## config.mk

```make
export PLATFORM = ihp-sg13g2
export DESIGN_NAME = jbcdsubserial
export DESIGN_NICKNAME = d
export VERILOG_FILES = /design/src/rtl/jbcd_pkg.sv /design/src/rtl/jbcddigitsub.sv /design/src/rtl/jbcdsubserial.sv
export SDC_FILE = /design/constraint.sdc
export NUM_CORES = 1
export LEC_CHECK = 0
export ABC_CLOCK_PERIOD_IN_PS = 2700
export BUFFER_PORTS_ARGS = -buffer_cell sg13g2_buf_2
export CAP_MARGIN = 20
export CORE_MARGIN = 18
export CORE_UTILIZATION = 40
export DETAILED_ROUTE_END_ITERATION = 7
export GPL_ROUTABILITY_DRIVEN = 0
export SLEW_MARGIN = 25
export SYNTH_ARGS = -nofsm -noshare
export SYNTH_HDL_FRONTEND = slang
export SYNTH_SLANG_ARGS = --single-unit
```

## constraint.sdc

```tcl
create_clock -name clk -period 2.7 [get_ports clk]
set_clock_uncertainty 0.05 [all_clocks]
set_input_delay 0.405 -clock clk [delete_from_list [all_inputs] [get_ports clk]]
set_output_delay 0.405 -clock clk [all_outputs]
set_load 0.02 [all_outputs]
```

## src/rtl/jbcd_pkg.sv

```systemverilog
// Shared constants, FSM encoding and helpers
// for the BCD add/subtract datapath.
package jbcd_pkg;

  localparam logic [3:0] BCD_MAX   = 4'd9;
  localparam logic [4:0] BCD_RADIX = 5'd10;

  typedef enum logic [1:0] {
    IDLE,
    RUN,
    DONE
  } state_t;

  function automatic logic isbcd(input logic [3:0] n);
    return n <= BCD_MAX;
  endfunction

endpackage

```

## src/rtl/jbcddigitsub.sv

```systemverilog
// Combinational single-digit BCD subtractor:
// digit = a_i - b_i - borrow_in, ten's-corrected.
module jbcddigitsub
  import jbcd_pkg::*;
(
  input  logic [3:0] a_i,
  input  logic [3:0] b_i,
  input  logic       borrow_in,
  output logic [3:0] digit,
  output logic       borrow_out
);

  logic [4:0] d;
  logic [4:0] adj;

  // d spans -16..15, so bit 4 is the sign in two's complement
  always_comb begin
    d          = {1'b0, a_i} - {1'b0, b_i} - {4'b0, borrow_in};
    adj        = d + BCD_RADIX;
    borrow_out = d[4];
    digit      = borrow_out ? adj[3:0] : d[3:0];
  end

endmodule

```

## src/rtl/jbcdsubserial.sv

```systemverilog
// Digit-serial BCD subtractor, LSD first,
// with start/busy/done handshake.
module jbcdsubserial
  import jbcd_pkg::*;
#(
  parameter int DIGITS = 4
) (
  input  logic              clk,
  input  logic              rstn,
  input  logic              start,
  input  logic [4*DIGITS-1:0] a,
  input  logic [4*DIGITS-1:0] b,
  input  logic              borrowin,
  output logic              busy,
  output logic              done,
  output logic [4*DIGITS-1:0] y,
  output logic              borrowout,
  output logic              invalid
);

  localparam int W  = 4 * DIGITS;
  localparam int CW = (DIGITS > 1) ? $clog2(DIGITS) : 1;

  state_t state_q, state_d;

  logic [W-1:0]  a_q, b_q, res_q;
  logic          brw_q, inv_q;
  logic [CW-1:0] cnt_q;

  logic [3:0] ai, bi, dig;
  logic       bo;
  logic       inv_in;
  logic       last;

  assign last = (cnt_q == CW'(DIGITS - 1));

  always_comb begin
    ai = '0;
    bi = '0;
    for (int i = 0; i < DIGITS; i++) begin
      if (cnt_q == CW'(i)) begin
        ai = a_q[4*i +: 4];
        bi = b_q[4*i +: 4];
      end
    end
  end

  always_comb begin
    inv_in = 1'b0;
    for (int i = 0; i < DIGITS; i++) begin
      if (!isbcd(a[4*i +: 4]) || !isbcd(b[4*i +: 4]))
        inv_in = 1'b1;
    end
  end

  jbcddigitsub u_dsub (
    .a_i       (ai),
    .b_i       (bi),
    .borrow_in (brw_q),
    .digit     (dig),
    .borrow_out(bo)
  );

  always_ff @(posedge clk or negedge rstn) begin
    if (!rstn) state_q <= IDLE;
    else       state_q <= state_d;
  end

  always_comb begin
    state_d = state_q;
    unique case (state_q)
      IDLE:    if (start) state_d = RUN;
      RUN:     if (last)  state_d = DONE;
      DONE:    state_d = IDLE;
      default: state_d = IDLE;
    endcase
  end

  always_ff @(posedge clk or negedge rstn) begin
    if (!rstn) begin
      a_q   <= '0;
      b_q   <= '0;
      res_q <= '0;
      brw_q <= 1'b0;
      inv_q <= 1'b0;
      cnt_q <= '0;
    end else begin
      unique case (state_q)
        IDLE: begin
          if (start) begin
            a_q   <= a;
            b_q   <= b;
            brw_q <= borrowin;
            inv_q <= inv_in;
            cnt_q <= '0;
            res_q <= '0;
          end
        end
        RUN: begin
          for (int i = 0; i < DIGITS; i++) begin
            if (cnt_q == CW'(i))
              res_q[4*i +: 4] <= dig;
          end
          brw_q <= bo;
          cnt_q <= cnt_q + CW'(1);
          // bad operands report a clean zero result
          if (last && inv_q) begin
            res_q <= '0;
            brw_q <= 1'b0;
          end
        end
        default: ;
      endcase
    end
  end

  assign busy      = (state_q == RUN);
  assign done      = (state_q == DONE);
  assign y         = res_q;
  assign borrowout = brw_q;
  assign invalid   = inv_q;

endmodule

```

* Yosys cells after proc, flatten, opt, wreduce, memory -nomap -nowiden *
Cells that the tools add are included.

storage, ports and cells
  bits in registers = 54
  bits of input ports = 36
  output and inout port bits = 20
  word-level logic and storage cells = 84

cells by class
  add/subtract/negate cells = 4
  $lt $le $gt $ge = 8
  equality and inequality tests = 11
  multiplexer cells = 28
  reductions and logical operators = 23

operator list
  cell                                           number
  two-way mux 4 bit                              13
  <= comparator 4 bit, second input constant     8
  two-way mux 16 bit                             2
  one-hot mux 16 bit (2 select lines)            1
  != test 3 x 1 -> 1 bit, second input constant  4
  AND reduction 3 bit                            4
  zero test 1 bit                                8
  one-hot mux 2 bit (2 select lines)             2
  == test 2 bit, second input constant           3
  two-way mux 1 bit                              6
  two-way mux 2 bit                              3
  AND reduction 2 bit                            3
  subtractor 4 x 4 -> 5 bit                      1
  subtractor 5 x 1 -> 5 bit                      1
  adder 4 bit, second input constant             1
  == test 2 x 1 -> 1 bit, second input constant  2
  zero test 2 bit                                2
  logical OR 1 bit                               4
  adder 2 x 1 -> 2 bit, second input constant    1
  != test 2 x 1 -> 1 bit, second input constant  1
  != test 2 bit, second input constant           1
  one-hot mux 1 bit (2 select lines)             1
  nonzero test 2 bit                             1
  logical AND 1 bit                              1

* Depth between registers and ports, before layout *
Gate-level depths: netlist of run 1.

  depth in word-level cells = 12
  gate-level depth with buffers = 10
  gate-level depth less buffers = 8

* Modules after synthesis *
A second synthesis of run 1 with hierarchy kept.

second synthesis, totals
  cell total of the unflattened synthesis = 219
  area total of the unflattened synthesis = 5103.9 sq um

modules (own cells, without submodules)
  module         instances  cells an instance  area an instance (sq um)  seq. area each (sq um)
  jbcdsubserial  1          172                4590.4                    2645.4
  jbcddigitsub   1          47                 513.5                     0.0

* Worst setup path after synthesis of run 1 *
Ideal clock, no wire load.

  path type = flip-flop to flip-flop
  start point = reg cnt_q[0]
  end point = reg res_q[10] (netlist: y[10])
  setup time = 0.127 ns
  arrival time = 1.501 ns
  data required time = 2.523 ns
  slack = 1.021 ns
  stages on the path, launching flop included = 11
  path buffers = 2
  period minus slack after synthesis = 1.679 ns
  cells stage by stage = dfrbpq_1 -> buf_16 -> mux4_1 -> nor2b_2 -> a22oi_1 -> buf_4 -> a221oi_1 -> or3_1 -> a221oi_1 -> a21o_2 -> o21ai_1

between the ends
  word-level cells in the longest chain between the ends = 12
  elaborated cells between the ends (all ways) = 22
  those cells by class = add/sub: 3; eq/ne: 4; mux: 12; reduce/logical: 3

ends and longest elaborated chain
  element                              line                  text
  from (decl)                          jbcdsubserial.sv:28   logic [CW-1:0] cnt_q;
  from (signal assigned)               jbcdsubserial.sv:105  cnt_q <= cnt_q + CW'(1);
  zero test 2 bit                      jbcdsubserial.sv:41   if (cnt_q == CW'(i)) begin
  two-way mux 4 bit (4 in series)      jbcdsubserial.sv:41
  subtractor 4 x 4 -> 5 bit            jbcddigitsub.sv:18    d = {1'b0, a_i} - {1'b0, b_i} - {4'b0, borrow_in};
  subtractor 5 x 1 -> 5 bit            jbcddigitsub.sv:18
  adder 4 bit                          jbcddigitsub.sv:19    adj = d + BCD_RADIX;
  two-way mux 4 bit                    jbcddigitsub.sv:21    digit = borrow_out ? adj[3:0] : d[3:0];
  two-way mux 4 bit                    jbcdsubserial.sv:101  if (cnt_q == CW'(i))
  two-way mux 16 bit                   jbcdsubserial.sv:107  if (last && inv_q) begin
  one-hot mux 16 bit (2 select lines)  jbcdsubserial.sv:88   unique case (state_q)
  to (signal, indexed assignment)      jbcdsubserial.sv:102  res_q[4*i +: 4] <= dig;
  to (decl)                            jbcdsubserial.sv:26   logic [W-1:0] a_q, b_q, res_q;

Parallel ways exist; a longest one is shown, timed or not. The select of a mux whose other input is x is not followed.
A chain may end at the register's enable or synchronous reset.

* Final worst setup path of run 1 *
  start point = reg cnt_q[0]
  end point = reg res_q[6] (netlist: y[6])

Same word-level chain as after synthesis.

==> impl_metrics.ini, run 1 <==
[outcome]
status = complete, no violations

[sta]
setup_viol_count_final = 0
slew_viol_final = 0
drv_fanout = 0
fin_setup_tns_ns = 0
fin_crit_sh_pct = 81.5
fin_crit_ns = 2.20
fmax_ghz = 0.454
rsz0062_at_grt = no
tightest_slew_ns = 0.420
hold_violations = 0
relSlewSlack_pct = 83.3

[placement]
port_buffers = 55
dp_hpwl_um = 8310

[setup_path]
reg2reg_depth = 10
worstPathArrival_ns = 2.25
r2r_start = cnt_q[0]$_DFFE_PN0P_
r2r_end = y[6]$_DFFE_PN0P_
critPathKind = flip-flop to flip-flop
worstSetupStartpointType = flip-flop
regToRegSetupSlack_ns = 0.50
worstPathMaxFanout = 8
worstSetupEndpointType = flip-flop
required_ns = 2.75

[clock_tree]
cts.sinks = 54
cts_repair_resize_count = 0
hold_buffers = 0
cts_tree = built
clock_tree.buffer_depth = 2
cts_setup_buffers = 0
clk_pin_slew_ns = 0.05
clk_latency_ns = 0.23
h-tree-depth = 3
cts_root_buf = buf_4
cts_buffers = 9

[die]
nWellTaps = 0
rows = 30
initial_core_util_pct = 41.4
die_x_um = 153
ios = 56
core_um2 = 13200
die_y_um = 153
die-area_um2 = 23400

[global_route]
grt_start_max_net_pins = 9
overflow = 0
grt_pass1_vias = 2454
antenna_found_initial = 0
grt_pass1_wl_um = 16500
grtUsageTotal_pct = 6.19

[synth]
syn_area_um2 = 5460
syn_nets = 318
ys_seq_area_share_pct = 48.5
avgSynthCellArea_um2 = 19.4
yosys_most_used_dff = dfrbpq_1
yosys_warnings = 1
ys_types = 34
synth_seq_cells = 54
syn_inst = 282

[min_path]
whs_endpoint = y[11]$_DFFE_PN0P_
min_from = y[11]$_DFFE_PN0P_
hold_class = flip-flop to flip-flop
min_path_cells = 2

[drt]
vias = 2350
wl_metal2_um = 5430
first_pass_iters = 6
drc = 0
wl_per_cell_um = 28.8
antenna_left = 0
drt-total-wl_um = 10300
routed.top_layer = Metal4
dr_wl_metal4_um = 206
avgViaCountPerCell = 6.56
wl_metal3_um = 4670
drt_iter0_markers = 124

[final_layout]
layout_common_cells = buf_2 (56), dfrbpq_1 (54), mux2_1 (45)
final_common_cell = buf_2
area_growth_pct = 11.9
fill_cells = 791
fin_nets = 394
drive_above_1_share_pct = 20.1
diodes = 0

[flow_run]
maxCapViolations = 0
[Yosys cell counts (4+ instances only)]
| cell | count | area share (%) |
|---|---|---|
| nand3_1 | 6 | 1.0 |
| nor2_1 | 12 | 1.6 |
| mux4_1 | 8 | 5.6 |
| nor2b_1 | 6 | 1.0 |
| nand2b_1 | 14 | 2.3 |
| buf_1 | 7 | 0.93 |
| xnor2_1 | 4 | 1.1 |
| dfrbpq_1 | 54 | 48 |
| o21ai_1 | 39 | 6.5 |
| nand2_1 | 21 | 2.8 |
| a21oi_1 | 6 | 1.0 |
| a21o_1 | 4 | 0.93 |
| mux2_1 | 45 | 15 |
| and2_1 | 9 | 1.5 |
| or3_1 | 4 | 0.93 |
| a22oi_1 | 6 | 1.2 |
| a221oi_1 | 7 | 1.9 |
| inv_1 | 10 | 1.0 |
[worst max-delay path: stages (launching register included)]
cell      delay, ns
dfrbpq_1       0.33
buf_2          0.23
mux4_1         0.32
nor2b_2        0.14
a22oi_1        0.12
buf_1          0.16
a221oi_1       0.22
or3_1          0.16
a221oi_1       0.08
a21o_2         0.17
o21ai_1        0.09
[logic make-up (layout without fill, tap and decap cells)]
family,count (synthesis),count (layout),synth area share (%)
AO/OA/AOI/OAI,64,64,12.0
buffers and inverters,22,98,3.76
multiplexers,53,53,20.5
XOR/XNOR,4,4,1.06
AND/OR/NAND/NOR,85,85,14.2
flip-flops,54,54,48.5
[metal layers]
layer,vias up,GRT usage (%)
Metal1,1222,-
Metal4,0,0
Metal5,-,0
Metal2,1071,15.6
Metal3,57,9.87
[worst max-delay path by stage]
stage	start	end	slack, ns	cells after the start
final	cnt_q[0]$_DFFE_PN0P_	y[6]$_DFFE_PN0P_	0.50	10
after global routing	cnt_q[0]$_DFFE_PN0P_	y[6]$_DFFE_PN0P_	0.34	10
after CTS	cnt_q[0]$_DFFE_PN0P_	y[6]$_DFFE_PN0P_	0.52	10
after detailed placement	cnt_q[0]$_DFFE_PN0P_	y[10]$_DFFE_PN0P_	0.54	10
after global placement	cnt_q[0]$_DFFE_PN0P_	y[9]$_DFFE_PN0P_	0.65	10
after floorplan	cnt_q[0]$_DFFE_PN0P_	y[10]$_DFFE_PN0P_	1.02	10
[flip-flops by register name, indices dropped and copies added (netlist names)]
name and cells:
cnt_q 2, state_q 2, b_q 16, y 16
a_q 16, invalid 1, borrowout 1
[per-stage QoR]
stage          util (%)  hold WS (ns)  setup WS (ns)  instance area [um2]  std cells
2_1_floorplan         -         0.249           1.02                 5460        282
3_3_place_gp       45.3         0.234          0.648                 5970        347
3_5_place_dp       45.3         0.233          0.542                 5970        347
4_1_cts            46.4         0.247          0.518                 6110        358
5_1_grt            46.4         0.271          0.340                 6110        358
6_report           46.4         0.246          0.498                 6110        358
[final cells by class]
cell class	instances	area, um2	share of cell area, %
Inverter	11	61.7	1.01
Clock buffer	9	131	2.14
Clock inverter	2	10.9	0.178
Multi-Input combinational cell	206	2610	42.7
Timing Repair Buffer	76	653	10.7
Sequential cell	54	2650	43.3
Power of run 1 is left out: the tool's default activity adds up to more than one toggle a clock period on the data nets, which glitch-free logic cannot reach.
==> run 2: changes to the inputs <==
- ABC_AREA: unset -> 1
- ABC_CLOCK_PERIOD_IN_PS: 2700 -> 2100
- clock period: 2.7 -> 2.1 ns (I/O delays scaled with it)
==> impl_metrics.ini, run 2 <==
[min_path]
hold_class = input pin to flip-flop
min_path_cells = 3
min_from = b[4]
whs_endpoint = b_q[4]$_DFFE_PN0P_

[synth]
synth_seq_cells = 54
synth_area_leader_cell = dfrbpq_1
yosys_warnings = 1
avgSynthCellArea_um2 = 15.8
yosys_most_used_dff = dfrbpq_1
synth.area.top_cells = dfrbpq_1 (55%), nand2_1 (8.7%), o21ai_1 (5.6%)
syn_area_um2 = 4820
ys_seq_area_share_pct = 54.9
synth_most_common_cell = nand2_1
synth_common_cells = nand2_1 (58), dfrbpq_1 (54), inv_1 (44)
ys_types = 23
synth_top_area_share_pct = 54.9
syn_nets = 341
syn_inst = 305

[drt]
wl_metal2_um = 4770
drt_iter0_markers = 111
dr_wl_metal4_um = 103
wl_per_cell_um = 23.5
wl_metal3_um = 4110
vias = 2143
drc = 0
avgViaCountPerCell = 5.60
drt-total-wl_um = 8990
first_pass_iters = 4
antenna_left = 0

[global_route]
grtUsageTotal_pct = 6.08
antenna_found_initial = 0
grt_pass1_wl_um = 14500
grt_start_max_net_pins = 9
overflow = 0
grt_pass1_vias = 2354

[die]
core_um2 = 11600
rows = 28
nWellTaps = 0
initial_core_util_pct = 41.6
ios = 56
die-area_um2 = 21200
die_x_um = 146
die_y_um = 146

[clock_tree]
clock_tree.buffer_depth = 2
cts_setup_buffers = 0
hold_buffers = 0
clk_latency_ns = 0.23
clk_pin_slew_ns = 0.05
h-tree-depth = 3
cts_root_buf = buf_4
cts_buffers = 9
cts_repair_resize_count = 0
cts_tree = built
cts.sinks = 54

[outcome]
status = complete, no violations

[sta]
setup_ws_ns = 0.346
rsz0062_at_grt = no
tightest_slew_ns = 0.336
slew_viol_final = 0
fin_setup_tns_ns = 0
hold_violations = 0
fin_crit_ns = 1.75
drv_fanout = 0
fmax_ghz = 0.570
setup_viol_count_final = 0
fin_crit_sh_pct = 83.5
relSlewSlack_pct = 86.6

[setup_path]
crit_top_cell = nand2_2
required_ns = 2.15
worstPathArrival_ns = 1.81
critPathKind = flip-flop to flip-flop
worstSetupEndpointType = flip-flop
reg2reg_depth = 11
r2r_start = cnt_q[1]$_DFFE_PN0P_
r2r_end = y[9]$_DFFE_PN0P_
crit_slowest_cell = dfrbpq_1
worstPathMaxFanout = 7
regToRegSetupSlack_ns = 0.35
max_stage_delay_ns = 0.25
worstSetupStartpointType = flip-flop
cp_cell_sequence = nand2_2, inv_2, a221oi_1, xnor2_1, xor2_1, nand2_2, nand2_2, nand2_2, xor2_1, nand3_1, o21ai_1

[final_layout]
finish.instance_area_um2 = 5540
diodes = 0
area_growth_pct = 15.1
drive_above_1_share_pct = 23.2
fin_nets = 419
layout_common_cells = nand2_1 (58), buf_2 (55), dfrbpq_1 (54)
final_common_cell = nand2_1

[placement]
port_buffers = 55
dpl-instance-area_um2 = 5400
dpl_worst_slack_ns = 0.375
dp_hpwl_um = 7480

[flow_run]
maxCapViolations = 0
## run 2: layout make-up
class / instances / area [um2]
clock inverter: 2 / 10.9
sequential: 54 / 2650
clock buffer: 9 / 131
fill: 729 / 6040
timing repair buffer: 75 / 644
inverter: 47 / 269
multi-input combinational: 196 / 1850
## run 2: through the flow
stage	utilization [%]	cells	hold slack (ns)
2_1_floorplan	-	305	0.218
3_3_place_gp	46.6	372	0.232
3_5_place_dp	46.6	372	0.232
4_1_cts	47.9	383	0.196
5_1_grt	47.9	383	0.177
6_report	47.9	383	0.207
## run 2: how the worst max path moves through the flow
stage	from	end	slack (ns)
3_5_place_dp	cnt_q[0]$_DFFE_PN0P_	y[9]$_DFFE_PN0P_	0.38
4_1_cts	cnt_q[0]$_DFFE_PN0P_	y[9]$_DFFE_PN0P_	0.36
3_3_place_gp	cnt_q[0]$_DFFE_PN0P_	y[1]$_DFFE_PN0P_	0.49
6_report	cnt_q[1]$_DFFE_PN0P_	y[9]$_DFFE_PN0P_	0.35
2_1_floorplan	cnt_q[0]$_DFFE_PN0P_	y[5]$_DFFE_PN0P_	0.60
5_1_grt	cnt_q[0]$_DFFE_PN0P_	y[13]$_DFFE_PN0P_	0.15
## run 2: logic make-up after synthesis
group,share of synthesized area (%)
AND/OR/NAND/NOR,19.9
AO/OA/AOI/OAI,12.9
buffers and inverters,6.82
flip-flops,54.9
multiplexers,3.39
XOR/XNOR,2.11
## run 2: worst max-delay path: cells and delay by family (launching register included)
| family | cells | cell delay [ns] |
|---|---|---|
| buf+inv | 1 | 0.08 |
| compound gates | 2 | 0.30 |
| flops | 1 | 0.25 |
| xor+xnor | 3 | 0.53 |
| simple gates | 5 | 0.42 |
## run 2: layer usage
layer | vias up | track usage [%] | part of all wire (%)
Metal1 | 1185 | - | -
Metal2 | 943 | 15.4 | 53
Metal3 | 15 | 9.63 | 46
Metal4 | 0 | 0 | 1.1
Metal5 | - | 0 | 0
Power of run 2 is left out for the same reason.
==> run 3: changes to the inputs <==
- ABC_AREA: 1 -> 0
- ABC_CLOCK_PERIOD_IN_PS: 2100 -> 1430
- clock period: 2.1 -> 1.43 ns (I/O delays scaled with it)
==> impl_metrics.ini, run 3 (synthesis results as in run 1) <==
[drt]
avgViaCountPerCell = 5.96
wl_metal2_um = 5840
vias = 2556
drt_iter0_markers = 143
first_pass_iters = 4
wl_per_cell_um = 25.2
antenna_left = 0
drt-total-wl_um = 10800
dr_wl_metal4_um = 328
wl_metal3_um = 4650
drc = 0

[die]
initial_core_util_pct = 41.4
die-area_um2 = 23400
die_x_um = 153
nWellTaps = 0
core_um2 = 13200
ios = 56
rows = 30
die_y_um = 153

[setup_path]
critPathKind = flip-flop to flip-flop
crit_top_cell = o21ai_1
cp_cell_sequence = buf_8, mux4_1, buf_1, nor2b_1, o21ai_1, o21ai_1, buf_2, a21o_1, a22oi_1, o21ai_1, o21ai_1
required_ns = 1.48
worstPathArrival_ns = 1.84
crit_slowest_cell = mux4_1
worstPathMaxFanout = 6
worstSetupEndpointType = flip-flop
worstSetupStartpointType = flip-flop
max_stage_delay_ns = 0.26

[clock_tree]
cts_tree = built
h-tree-depth = 3
cts.sinks = 54
clk_pin_slew_ns = 0.05
clk_latency_ns = 0.23
clock_tree.buffer_depth = 2
cts_buffers = 9
cts_root_buf = buf_4
hold_buffers = 0

[final_layout]
fin_nets = 460
layout_common_cells = buf_1 (76), buf_2 (68), dfrbpq_1 (52)
fill_cells = 765
finalNonFillerCells = 429
area_growth_pct = 23.1
final_common_cell = buf_1
diodes = 0
drive_above_1_share_pct = 22.1

[sta]
rsz0062_at_grt = yes
relSlewSlack_pct = 86.7
tightest_slew_ns = 0.333
fmax_ghz = 0.560
hold_violations = 0
fin_crit_ns = 1.79
slew_viol_final = 0
fin_crit_sh_pct = 125
drv_fanout = 0
setup_ws_ns = -0.356
fin_setup_tns_ns = -4.13
setup_viol_count_final = 13

[global_route]
grt_pass1_vias = 2727
grt_start_max_net_pins = 9
antenna_found_initial = 0
grtUsageTotal_pct = 6.43
overflow = 0
grt_pass1_wl_um = 17400

[placement]
dp_hpwl_um = 8760
dp_cells = 408
dpl_worst_slack_ns = -0.361
port_buffers = 55

[outcome]
status = finished, violations left
violations = setup timing

[min_path]
hold_class = input pin to flip-flop

[flow_run]
maxCapViolations = 0
run 3: routing by layer:
metal | share of wire [%] | track usage, %
Metal5 | 0 | 0
Metal4 | 3.0 | 0.254
Metal3 | 43 | 9.84
Metal2 | 54 | 16.5
run 3: cell type report:
type	count	area, um2	share of cell area (%)
inverters	11	61.7	0.918
clock buffers	14	167	2.49
repair buffers	142	1200	17.9
flip-flops and latches	54	2650	39.4
multi-input cells	206	2630	39.1
clock inverters	2	10.9	0.162
run 3: stage by stage:
step	area (um2)	hold WS [ns]	util, %
4_1_cts	6690	0.110	50.8
3_3_place_gp	6470	0.231	49.1
6_report	6720	0.122	51.0
2_1_floorplan	5460	0.249	-
5_1_grt	6720	0.0970	51.0
3_5_place_dp	6470	0.232	49.1
run 3: final timing paths:
check,start,endpoint,slack [ns],cells after the start
worst max-delay path,cnt_q[0]$_DFFE_PN0P_,y[11]$_DFFE_PN0P_,-0.36,11
worst min-delay path,b[8],b_q[8]$_DFFE_PN0P_,0.12,2
worst max register to register,cnt_q[0]$_DFFE_PN0P_,y[11]$_DFFE_PN0P_,-0.36,11
worst min register to register,y[6]$_DFFE_PN0P_,y[6]$_DFFE_PN0P_,0.25,2
max in group asynchronous,rstn,y[6]$_DFFE_PN0P_,0.74,3
min in group asynchronous,rstn,a_q[7]$_DFFE_PN0P_,0.17,1
run 3: critical path, delay by kind of cell, from the launching register on:
family	cells	cell delay, ns
buf+inv	3	0.31
simple gates	1	0.08
flops	1	0.24
compound gates	6	0.72
mux	1	0.26
run 3: what timing repair did:
| action | 4_1_cts | 5_1_grt |
|---|---|---|
| gates resized for setup | 6 | 4 |
| setup buffers | 3 | 2 |
| pin swaps | 7 | 11 |
| endpoints found under the setup margin | 14 | 17 |
| hold endpoints to repair | 0 | 0 |
Power of run 3 is left out for the same reason.
